--- config.mk ---
export PLATFORM = ihp-sg13g2
export DESIGN_NAME = uart_rx_frame
export DESIGN_NICKNAME = d
export VERILOG_FILES = /design/src/rtl/uart_rx_frame.sv
export SDC_FILE = /design/constraint.sdc
export NUM_CORES = 1
export LEC_CHECK = 0
export ABC_AREA = 1
export BUFFER_PORTS_ARGS = -buffer_cell sg13g2_buf_2
export CAP_MARGIN = 20
export CELL_PAD_IN_SITES_DETAIL_PLACEMENT = 1
export CELL_PAD_IN_SITES_GLOBAL_PLACEMENT = 1
export CORE_MARGIN = 20
export CORE_UTILIZATION = 44
export DETAILED_ROUTE_END_ITERATION = 6
export PLACE_DENSITY = 0.77
export SYNTH_ARGS = -nofsm -noshare
export SYNTH_HDL_FRONTEND = slang
export SYNTH_SLANG_ARGS = --single-unit
--- constraint.sdc ---
create_clock -name CLK -period 1.8 [get_ports CLK]
set_clock_uncertainty 0.05 [all_clocks]
set_input_delay 0.18 -clock CLK [delete_from_list [all_inputs] [get_ports CLK]]
set_output_delay 0.18 -clock CLK [all_outputs]
set_load 0.005 [all_outputs]
--- src/rtl/uart_rx_frame.sv ---
// ---------------------------------------------------------------------------
// uart_rx_frame
//   Oversampling UART receiver. Deserialises the RX line (start bit,
//   DATA_WIDTH data bits LSB first, optional parity bit, one stop bit) into
//   a parallel byte. For each frame it raises one of three one-cycle
//   pulses: data_valid, par_err or stp_err.
//
// Ports
//   CLK        oversampling clock, Prescale cycles per bit
//   RST        asynchronous active-low reset
//   RX_IN      serial line, idle high, already synchronised to CLK
//   Prescale   oversampling ratio (8, 16 or 32), captured at start detection
//   PAR_EN     1 = a parity bit follows the data, captured at start detection
//   PAR_TYP    0 = even parity, 1 = odd parity, captured at start detection
//   P_DATA     last correctly received byte; holds between good frames
//   data_valid one-cycle pulse, P_DATA has just been updated
//   par_err    one-cycle pulse, the frame's parity bit did not match
//   stp_err    one-cycle pulse, the stop bit was sampled low
// ---------------------------------------------------------------------------
module uart_rx_frame #(
    parameter int DATA_WIDTH     = 8,
    parameter int PRESCALE_WIDTH = 6
) (
    input  logic                      CLK,
    input  logic                      RST,
    input  logic                      RX_IN,
    input  logic [PRESCALE_WIDTH-1:0] Prescale,
    input  logic                      PAR_EN,
    input  logic                      PAR_TYP,
    output logic [DATA_WIDTH-1:0]     P_DATA,
    output logic                      data_valid,
    output logic                      par_err,
    output logic                      stp_err
);

    localparam int BCW = (DATA_WIDTH > 1) ? $clog2(DATA_WIDTH) : 1;

    typedef enum logic [2:0] {
        IDLE   = 3'd0,
        START  = 3'd1,
        DATA   = 3'd2,
        PARITY = 3'd3,
        STOP   = 3'd4
    } state_t;

    state_t                    state_reg;
    state_t                    state_next;

    logic [PRESCALE_WIDTH-1:0] edge_cnt_reg;
    logic [BCW-1:0]            bit_cnt_reg;
    logic [PRESCALE_WIDTH-1:0] prescale_reg;
    logic                      par_en_reg;
    logic                      par_typ_reg;
    logic [2:0]                samples_reg;
    logic [DATA_WIDTH-1:0]     shift_reg;
    logic                      par_flag_reg;
    logic [DATA_WIDTH-1:0]     p_data_reg;
    logic                      data_valid_reg;
    logic                      par_err_reg;
    logic                      stp_err_reg;

    // Decoded per-cycle strobes
    logic                      start_det;
    logic                      wrap;
    logic                      last_bit;
    logic                      majority;
    logic [PRESCALE_WIDTH-1:0] half;
    logic                      shift_en;
    logic                      par_chk;
    logic                      data_valid_next;
    logic                      par_err_next;
    logic                      stp_err_next;

    // The IDLE cycle that sees the falling edge is edge 0 of the start bit.
    assign start_det = (state_reg == IDLE) && !RX_IN;
    assign wrap      = (state_reg != IDLE) &&
                       (edge_cnt_reg == prescale_reg - PRESCALE_WIDTH'(1));
    assign last_bit  = (bit_cnt_reg == BCW'(DATA_WIDTH - 1));
    assign half      = prescale_reg >> 1;

    // 2-of-3 vote over the samples taken around mid-bit; these are stable
    // from edge P/2+1 onward, so using them at the wrap is safe.
    assign majority  = (samples_reg[0] & samples_reg[1]) |
                       (samples_reg[0] & samples_reg[2]) |
                       (samples_reg[1] & samples_reg[2]);

    // ------------------------------------------------------------------
    // FSM: state register
    // ------------------------------------------------------------------
    always_ff @(posedge CLK or negedge RST) begin
        if (!RST) begin
            state_reg <= IDLE;
        end else begin
            state_reg <= state_next;
        end
    end

    // ------------------------------------------------------------------
    // FSM: next-state logic
    // ------------------------------------------------------------------
    always_comb begin
        state_next = state_reg;
        case (state_reg)
            IDLE: begin
                if (!RX_IN) begin
                    state_next = START;
                end
            end
            START: begin
                // A start bit that votes high was a glitch: drop it silently.
                if (wrap) begin
                    state_next = majority ? IDLE : DATA;
                end
            end
            DATA: begin
                if (wrap && last_bit) begin
                    state_next = par_en_reg ? PARITY : STOP;
                end
            end
            PARITY: begin
                if (wrap) begin
                    state_next = STOP;
                end
            end
            STOP: begin
                if (wrap) begin
                    state_next = IDLE;
                end
            end
            default: state_next = IDLE;
        endcase
    end

    // ------------------------------------------------------------------
    // FSM: output / strobe decode
    // ------------------------------------------------------------------
    always_comb begin
        shift_en        = 1'b0;
        par_chk         = 1'b0;
        data_valid_next = 1'b0;
        par_err_next    = 1'b0;
        stp_err_next    = 1'b0;
        case (state_reg)
            DATA:   shift_en = wrap;
            PARITY: par_chk  = wrap;
            STOP: begin
                if (wrap) begin
                    // Framing error outranks parity error.
                    stp_err_next    = !majority;
                    par_err_next    = majority && par_flag_reg;
                    data_valid_next = majority && !par_flag_reg;
                end
            end
            default: ;
        endcase
    end

    // ------------------------------------------------------------------
    // Edge counter: 0..P-1 in every non-IDLE state.
    // ------------------------------------------------------------------
    always_ff @(posedge CLK or negedge RST) begin
        if (!RST) begin
            edge_cnt_reg <= '0;
        end else if (state_reg == IDLE) begin
            edge_cnt_reg <= start_det ? PRESCALE_WIDTH'(1) : '0;
        end else if (wrap) begin
            edge_cnt_reg <= '0;
        end else begin
            edge_cnt_reg <= edge_cnt_reg + PRESCALE_WIDTH'(1);
        end
    end

    // Configuration is frozen for the duration of a frame.
    always_ff @(posedge CLK or negedge RST) begin
        if (!RST) begin
            prescale_reg <= '0;
            par_en_reg   <= 1'b0;
            par_typ_reg  <= 1'b0;
        end else if (start_det) begin
            prescale_reg <= Prescale;
            par_en_reg   <= PAR_EN;
            par_typ_reg  <= PAR_TYP;
        end
    end

    // Bit counter
    always_ff @(posedge CLK or negedge RST) begin
        if (!RST) begin
            bit_cnt_reg <= '0;
        end else if (start_det) begin
            bit_cnt_reg <= '0;
        end else if (shift_en) begin
            bit_cnt_reg <= last_bit ? '0 : bit_cnt_reg + BCW'(1);
        end
    end

    // Three mid-bit samples at edges P/2-2, P/2-1, P/2.
    generate
        for (genvar gi = 0; gi < 3; gi++) begin : g_sample
            always_ff @(posedge CLK or negedge RST) begin
                if (!RST) begin
                    samples_reg[gi] <= 1'b1;
                end else if ((state_reg != IDLE) &&
                             (edge_cnt_reg == half - PRESCALE_WIDTH'(2) + PRESCALE_WIDTH'(gi))) begin
                    samples_reg[gi] <= RX_IN;
                end
            end
        end
    endgenerate

    // Data bits land directly in their final position (LSB first on the line).
    generate
        for (genvar gi = 0; gi < DATA_WIDTH; gi++) begin : g_shift
            always_ff @(posedge CLK or negedge RST) begin
                if (!RST) begin
                    shift_reg[gi] <= 1'b0;
                end else if (shift_en && (bit_cnt_reg == BCW'(gi))) begin
                    shift_reg[gi] <= majority;
                end
            end
        end
    endgenerate

    // Parity mismatch flag, cleared at every new start edge.
    always_ff @(posedge CLK or negedge RST) begin
        if (!RST) begin
            par_flag_reg <= 1'b0;
        end else if (start_det) begin
            par_flag_reg <= 1'b0;
        end else if (par_chk) begin
            par_flag_reg <= (majority != ((^shift_reg) ^ par_typ_reg));
        end
    end

    // Registered outputs
    always_ff @(posedge CLK or negedge RST) begin
        if (!RST) begin
            p_data_reg     <= '0;
            data_valid_reg <= 1'b0;
            par_err_reg    <= 1'b0;
            stp_err_reg    <= 1'b0;
        end else begin
            data_valid_reg <= data_valid_next;
            par_err_reg    <= par_err_next;
            stp_err_reg    <= stp_err_next;
            if (data_valid_next) begin
                p_data_reg <= shift_reg;
            end
        end
    end

    assign P_DATA     = p_data_reg;
    assign data_valid = data_valid_reg;
    assign par_err    = par_err_reg;
    assign stp_err    = stp_err_reg;

endmodule

# Word-level counts from Yosys, hierarchy flattened

Cells that the tools add are included.

Reduce and logical (&&, ||, !) cells: 26
Equality and inequality tests: 21
Muxes and demuxes: 24
Add/sub/neg operators: 6
Bitwise logic cells: 6

Operators by type and width:

| operator                                             | count |
|---|---|
| two-way mux 3 bit                                    | 9 |
| equality test 6 bit                                  | 4 |
| logical AND 1 bit                                    | 16 |
| equality test 3 bit (second input constant)          | 5 |
| case mux 3 bit (5 select lines)                      | 1 |
| adder 6 x 1 -> 6 bit (second input constant)         | 2 |
| equality test 3 x 2 -> 1 bit (second input constant) | 4 |
| two-way mux 6 bit                                    | 2 |
| two-way mux 1 bit                                    | 11 |
| != test 2 bit (second input constant)                | 5 |
| parity 8 bit                                         | 1 |
| adder 6 x 2 -> 6 bit (second input constant)         | 1 |
| equality test 3 x 1 -> 1 bit (second input constant) | 2 |
| zero test 3 bit                                      | 2 |
| subtractor 5 x 2 -> 6 bit (second input constant)    | 1 |
| subtractor 6 x 1 -> 6 bit (second input constant)    | 1 |
| AND reduction 5 bit                                  | 1 |
| nonzero test 2 bit                                   | 2 |
| adder 3 x 1 -> 3 bit (second input constant)         | 1 |
| bitwise AND 1 bit                                    | 3 |
| zero test 1 bit                                      | 3 |
| nonzero test 3 bit                                   | 1 |
| two-way mux 2 bit                                    | 1 |
| bitwise OR 1 bit                                     | 2 |
| 2 further kinds                                      | 2 |

Register bits after elaboration: 43
Logic and storage cells: 105
Output and inout port bits: 11
Bits of input ports: 11

# Depth between registers and ports, before layout

Gate-level depths: netlist of run 1.

Depth in word-level cells: 6
Gate-level depth with buffers: 13
Mapped depth without buffers: 13

# Worst setup path before layout of run 1

No wires, ideal clock.

Path kind: reg2reg
Start point: reg prescale_reg[1]
End point: reg p_data_reg[5], in the netlist P_DATA[5]
Arrival time: 1217 ps
Period minus slack after synthesis: 1386 ps
Buffers on the path: 1
Path slack: 414 ps
Library setup time: 119 ps
Stages on the path, launching flop included: 11
Data required time: 1631 ps
Path through: dfrbpq_1 -> nor2_2 -> nand3_1 -> xnor2_1 -> nor2b_2 -> nand2_2 -> nor2_2 -> nand3_1 -> buf_4 -> nand2_1 -> nand2_1

Cells in the longest elaborated chain, start to end: 5

RTL lines:

| element                   | RTL line | text |
|---|---|---|
| start, declared           | 51       | `logic [PRESCALE_WIDTH-1:0] prescale_reg;` |
| start signal, assigned    | 180      | `prescale_reg <= Prescale;` |
| subtractor 6 x 1 -> 6 bit | 77       | `(edge_cnt_reg == prescale_reg - PRESCALE_WIDTH'(1));` |
| equality test 6 bit       | 77       |  |
| logical AND 1 bit         | 76       | `assign wrap = (state_reg != IDLE) &&` |
| two-way mux 1 bit         | 147      | `if (wrap) begin` |
| two-way mux 1 bit         | 143      | `case (state_reg)` |
| end signal, assigned      | 247      | `p_data_reg <= shift_reg;` |
| end, declared             | 57       | `logic [DATA_WIDTH-1:0] p_data_reg;` |

Every way passes these cells.
A chain may end at the register's enable or synchronous reset.

# Worst setup path in the final report of run 1

Ends and elaborated chain as after synthesis.

==> results of run 1 <==
[report_power, final]
| part | switching (mW) | internal [mW] |
|---|---|---|
| Combinational | 0.677 | 0.440 |
| Sequential | 0.139 | 1.57 |
| Clock | 0.218 | 0.192 |
| Total | 1.03 | 2.20 |
[worst min-delay path, delay by kind of cell]
kind	cells	cell delay, ns
compound gates	1	0.04
simple gates	1	0.03
buf+inv	1	0.06
[worst paths after layout]
check	slack, ns	end	depth (start not counted)	from
worst max-delay path	0.25	P_DATA[5]	10	prescale_reg[1]
worst min-delay path	0.06	prescale_reg[2]	3	Prescale[2]
worst max register to register	0.25	P_DATA[5]	10	prescale_reg[1]
worst min register to register	0.24	P_DATA[2]	2	P_DATA[2]
max in group asynchronous	1.06	samples_reg[0]	3	RST
min in group asynchronous	0.07	shift_reg[0]	1	RST
[through the flow]
stage	utilization, %	area [µm²]
after floorplan	-	4350
after global placement	49.6	4640
after detailed placement	49.6	4640
after CTS	51.3	4800
after global routing	51.3	4800
final	51.3	4800
[placed cells by master, fill, tap and decap left out, types with 4 or more instances in the layout]
cell type,n
nand2_1,78
dfrbpq_1,43
nor2b_1,5
nor2_1,22
nand2b_1,6
nand2_2,6
buf_1,19
o21ai_1,15
mux2_1,4
xnor2_1,21
buf_4,9
a21oi_1,8
nand3_1,23
buf_2,21
inv_1,32
nor3_1,8
nand4_1,14
nor2_2,6
[cell type report]
class	count	area (µm²)	share of cell area (%)
Multi-Input combinational cell	221	2040	42.6
Clock inverter	5	27.2	0.568
Inverter	29	161	3.37
Timing Repair Buffer	40	328	6.85
Sequential cell	43	2110	43.9
Clock buffer	9	131	2.72
[cell families after synthesis]
family,Yosys count,synth area share (%)
flops,43,48.4
compound gates,24,5.08
simple gates,170,32.5
mux,4,1.67
xor+xnor,23,7.67
buf+inv,34,4.75
[routing by layer]
layer,wire length [µm],track usage [%],share of wire (%),vias to the layer above
Metal5,0,0,0,-
Metal4,20,0,0.26,0
Metal3,3750,10.1,49,6
Metal2,3900,13.2,51,880
Metal1,-,-,-,1095
==> results.sh, run 1 <==
export IMPL_p_leak_nw=266
export IMPL_timing_hold_ws_ns=0.0600
export IMPL_drv_slew=0
export IMPL_criticalPathCategory="reg -> reg"
export IMPL_cp_top_family="simple AND/OR/NAND/NOR gates"
export IMPL_cts_setup_buffers=0
export IMPL_maxCapViolations=0
export IMPL_tns_ns=0
export IMPL_die_area_mm2=0.0195
export IMPL_track_usage_pct=5.75
export IMPL_grt_pass1_wl_mm=12.7
export IMPL_finalSetupViolCount=0
export IMPL_finalNetCount=355
export IMPL_firstDrtPassIters=4
export IMPL_arrival_ns=1.62
export IMPL_yosysUniqueCellTypes=23
export IMPL_crit_slowest_cell="dfrbpq_1"
export IMPL_via_per_inst=5.71
export IMPL_cellPowerDensity_mw_per_mm2=674
export IMPL_netlist_area_mm2=0.00435
export IMPL_first_global_vias=2169
export IMPL_synthCells=298
export IMPL_coreArea_mm2=0.00934
export IMPL_grt_max_degree=9
export IMPL_status="finished clean"
export IMPL_overflow=0
export IMPL_netlist_top_cells_count="nand2_1 (78), dfrbpq_1 (43), inv_1 (27)"
export IMPL_drt_initial_drc_count=68
export IMPL_die_width_um=139
export IMPL_dp_hpwl_mm=6.17
export IMPL_synthFlopType="dfrbpq_1"
export IMPL_cts_root_buf="buf_4"
export IMPL_taps=0
export IMPL_synthTopCellsByArea="dfrbpq_1 (48%), nand2_1 (13%), xnor2_1 (7.0%), nand3_1 (4.8%), nor2_1 (3.7%)"
export IMPL_max_stage_delay_ns=0.23
export IMPL_peakVddDrop_uv=7510
export IMPL_layout_setup_ws_ns=0.247
export IMPL_fillCellCount=673
export IMPL_fin_crit_ns=1.55
export IMPL_yosysSeqAreaShare_pct=48.4
export IMPL_vias=1981
export IMPL_path_cells="nor2_2 -> nand3_1 -> xnor2_1 -> nor2b_2 -> nand2_2 -> nor2_2 -> nand3_1 -> buf_1 -> nand2_1 -> nand2_1"
export IMPL_io_buffers=21
export IMPL_required_ns=1.86
export IMPL_holdBufCountCts=0
export IMPL_numCtsBuffers=9
export IMPL_num_antenna_cells=0
export IMPL_syn_avg_cell_area_um2=14.6
export IMPL_clkLatencyLatePin_ns=0.23
export IMPL_ctsResizeCount=0
export IMPL_post_route_drc_count=0
export IMPL_synthesis_nets=309
export IMPL_antenna_left=0
export IMPL_fmax_mhz=644
export IMPL_area_growth_syn_to_layout_pct=10.1
export IMPL_dp_cells=333
export IMPL_maxSlewHeadroom_pct=89.7
export IMPL_post_layout_nonfiller_instances=347
export IMPL_antenna_found_initial=0
export IMPL_routedWlPerCell_um=22.1
export IMPL_hold_class="in -> reg"
export IMPL_endpoint_kind="register"
export IMPL_synth_top_area_share_pct=48.4
export IMPL_dpl_worst_slack_ns=0.265
export IMPL_p_total_mw=3.23
export IMPL_cp_max_fo=7
export IMPL_io_pins=22
export IMPL_row_count=25
export IMPL_period_share_pct=86.3
export IMPL_drv_fanout=0
export IMPL_clk_pin_slew_ns=0.05
export IMPL_rsz0062_at_grt="no"
export IMPL_routed_wl_mm=7.66
export IMPL_yosys_area_top_type="dfrbpq_1"
export IMPL_tritoncts="built"
export IMPL_h_tree_depth=3
export IMPL_cts_buffer_depth=2
export IMPL_synth_warnings=1
export IMPL_die_h_um=139
export IMPL_gp_congestion=0.484
export IMPL_ys_ff_latch=43
export IMPL_final_layout_size_suffix_gt1_share_pct=13.0
export IMPL_finalHoldViolCount=0
export IMPL_synth_most_common_cell="nand2_1"
export IMPL_worst_pin_slew_ns=0.259
export IMPL_clock_sinks=43
export IMPL_start_util_pct=46.6
export IMPL_crit_path_start_kind="register"
export IMPL_crit_buf_inv=1
Note: power is estimated with default switching activity, not from simulation.
==> inputs of run 2 (changes only) <==
--- a/config.mk
+++ b/config.mk
@@ -13,6 +13,7 @@
 export CORE_MARGIN = 20
 export CORE_UTILIZATION = 44
 export DETAILED_ROUTE_END_ITERATION = 6
+export GPL_TIMING_DRIVEN = 0
 export PLACE_DENSITY = 0.77
 export SYNTH_ARGS = -nofsm -noshare
 export SYNTH_HDL_FRONTEND = slang
==> run 2 against run 1 <==
Worst hold slack gained 0.010 ns. Global-route usage grew 0.31 points. Wire length grew 4.9%. Sequential share of layout area shrank 0.82 points. Clock-buffer cell count is the same. Die area is the same. Setup slack lost 0.085 ns.
==> results.sh, run 2 (synthesis results as in run 1) <==
export IMPL_hold_class="in -> reg"
export IMPL_clkLatencyLatePin_ns=0.22
export IMPL_min_from="Prescale[1]"
export IMPL_wl_metal2_mm=4.03
export IMPL_area_growth_syn_to_layout_pct=12.4
export IMPL_h_tree_depth=3
export IMPL_routedWlPerCell_um=22.4
export IMPL_regToRegEndpoint="P_DATA[5]"
export IMPL_finalNetCount=366
export IMPL_cts_buffer_depth=2
export IMPL_io_buffers=21
export IMPL_p_total_mw=3.29
export IMPL_endpoint_kind="register"
export IMPL_fmax_mhz=611
export IMPL_drv_slew=0
export IMPL_metal3_length_mm=3.85
export IMPL_fin_util_pct=52.4
export IMPL_row_count=25
export IMPL_p_leak_nw=263
export IMPL_drv_fanout=0
export IMPL_final_cell_mix="nand2_1 (78), dfrbpq_1 (41), inv_1 (31)"
export IMPL_grt_max_degree=9
export IMPL_peakVddDrop_uv=12900
export IMPL_overflow=0
export IMPL_tns_ns=0
export IMPL_required_ns=1.86
export IMPL_via_per_inst=5.82
export IMPL_cts_root_buf="buf_4"
export IMPL_final_common_cell="nand2_1"
export IMPL_post_route_drc_count=0
export IMPL_vias=2083
export IMPL_holdBufCountCts=0
export IMPL_finalSetupViolCount=0
export IMPL_arrival_ns=1.70
export IMPL_layout_setup_ws_ns=0.162
export IMPL_clock_sinks=43
export IMPL_tritoncts="built"
export IMPL_finalHoldViolCount=0
export IMPL_crit_path_start_kind="register"
export IMPL_die_width_um=139
export IMPL_cp_max_fo=8
export IMPL_dr_wl_metal4_um=163
export IMPL_status="finished clean"
export IMPL_taps=0
export IMPL_dp_hpwl_mm=6.36
export IMPL_start_util_pct=46.6
export IMPL_die_h_um=139
export IMPL_coreArea_mm2=0.00934
export IMPL_period_share_pct=91.0
export IMPL_dpl_worst_slack_ns=-0.0631
export IMPL_worst_pin_slew_ns=0.248
export IMPL_r2r_start="prescale_reg[1]"
export IMPL_clk_pin_slew_ns=0.04
export IMPL_firstDrtPassIters=4
export IMPL_maxCapViolations=0
export IMPL_r2r_cells=12
export IMPL_io_pins=22
export IMPL_numCtsBuffers=9
export IMPL_grt_pass1_wl_mm=13.4
export IMPL_criticalPathCategory="reg -> reg"
export IMPL_drt_initial_drc_count=104
export IMPL_track_usage_pct=6.06
export IMPL_hold_depth=3
export IMPL_antenna_found_initial=0
export IMPL_gp_congestion=0.480
export IMPL_routed_wl_mm=8.04
export IMPL_final_layout_size_suffix_gt1_share_pct=14.8
export IMPL_first_global_vias=2214
export IMPL_rrSetupSlack_ns=0.16
export IMPL_fin_crit_ns=1.64
export IMPL_rsz0062_at_grt="no"
export IMPL_num_antenna_cells=0
export IMPL_die_area_mm2=0.0195
export IMPL_maxSlewHeadroom_pct=90.1
export IMPL_cellPowerDensity_mw_per_mm2=671
export IMPL_holdPathEnd="prescale_reg[1]"
export IMPL_antenna_left=0
## run 2: metal layers
layer / GRT usage [%] / up-vias / part of all wire (%)
Metal2: 14.2 / 944 / 50
Metal1: - / 1118 / -
Metal5: 0 / - / 0
Metal4: 0 / 0 / 2.0
Metal3: 10.5 / 21 / 48
## run 2: how the worst max path moves through the flow
stage	from	end	slack, ns	depth (start not counted)
2_1_floorplan	prescale_reg[1]	P_DATA[5]	0.41	10
3_3_place_gp	prescale_reg[1]	P_DATA[0]	0.18	10
3_5_place_dp	prescale_reg[1]	P_DATA[5]	-0.06	12
4_1_cts	prescale_reg[2]	P_DATA[5]	0.006	12
5_1_grt	prescale_reg[1]	P_DATA[5]	0.003	16
6_report	prescale_reg[1]	P_DATA[5]	0.16	12
## run 2: what timing repair did
| item | in CTS | in global routing |
|---|---|---|
| pin swaps | 2 | 3 |
| setup endpoints to repair | 8 | 8 |
| setup buffers | 3 | 7 |
| resized for setup | 1 | 4 |
## run 2: worst max-delay path, stage by stage (launching register included)
cell	delay, ns
dfrbpq_2	0.22
nor2_2	0.10
nand3_1	0.17
xnor2_1	0.15
nor2b_2	0.15
nand2_2	0.09
nor2_2	0.08
buf_2	0.13
nand3_1	0.08
buf_4	0.09
buf_2	0.11
nand2_1	0.05
nand2_1	0.05
## run 2: cell type report
cell class	count	area (µm²)
clock buffers	9	131
plain buffers	5	45.4
repair buffers	46	377
multi-input cells	221	2040
clock inverters	5	27.2
inverters	29	163
flip-flops and latches	43	2110
fillers	668	4450
## run 2: metrics by stage
step	hold slack, ns	instances	area (µm²)
3_5_place_dp	0.229	334	4650
3_3_place_gp	0.227	319	4550
2_1_floorplan	0.211	298	4350
6_report	0.0702	358	4900
4_1_cts	0.0530	351	4840
5_1_grt	0.0518	358	4900
## run 2: where the power goes
| group | internal [mW] | total, mW | switching (mW) |
|---|---|---|---|
| registers | 1.57 | 1.71 | 0.143 |
| logic | 0.473 | 1.16 | 0.689 |
| clock network | 0.192 | 0.411 | 0.219 |
| total | 2.23 | 3.29 | 1.05 |
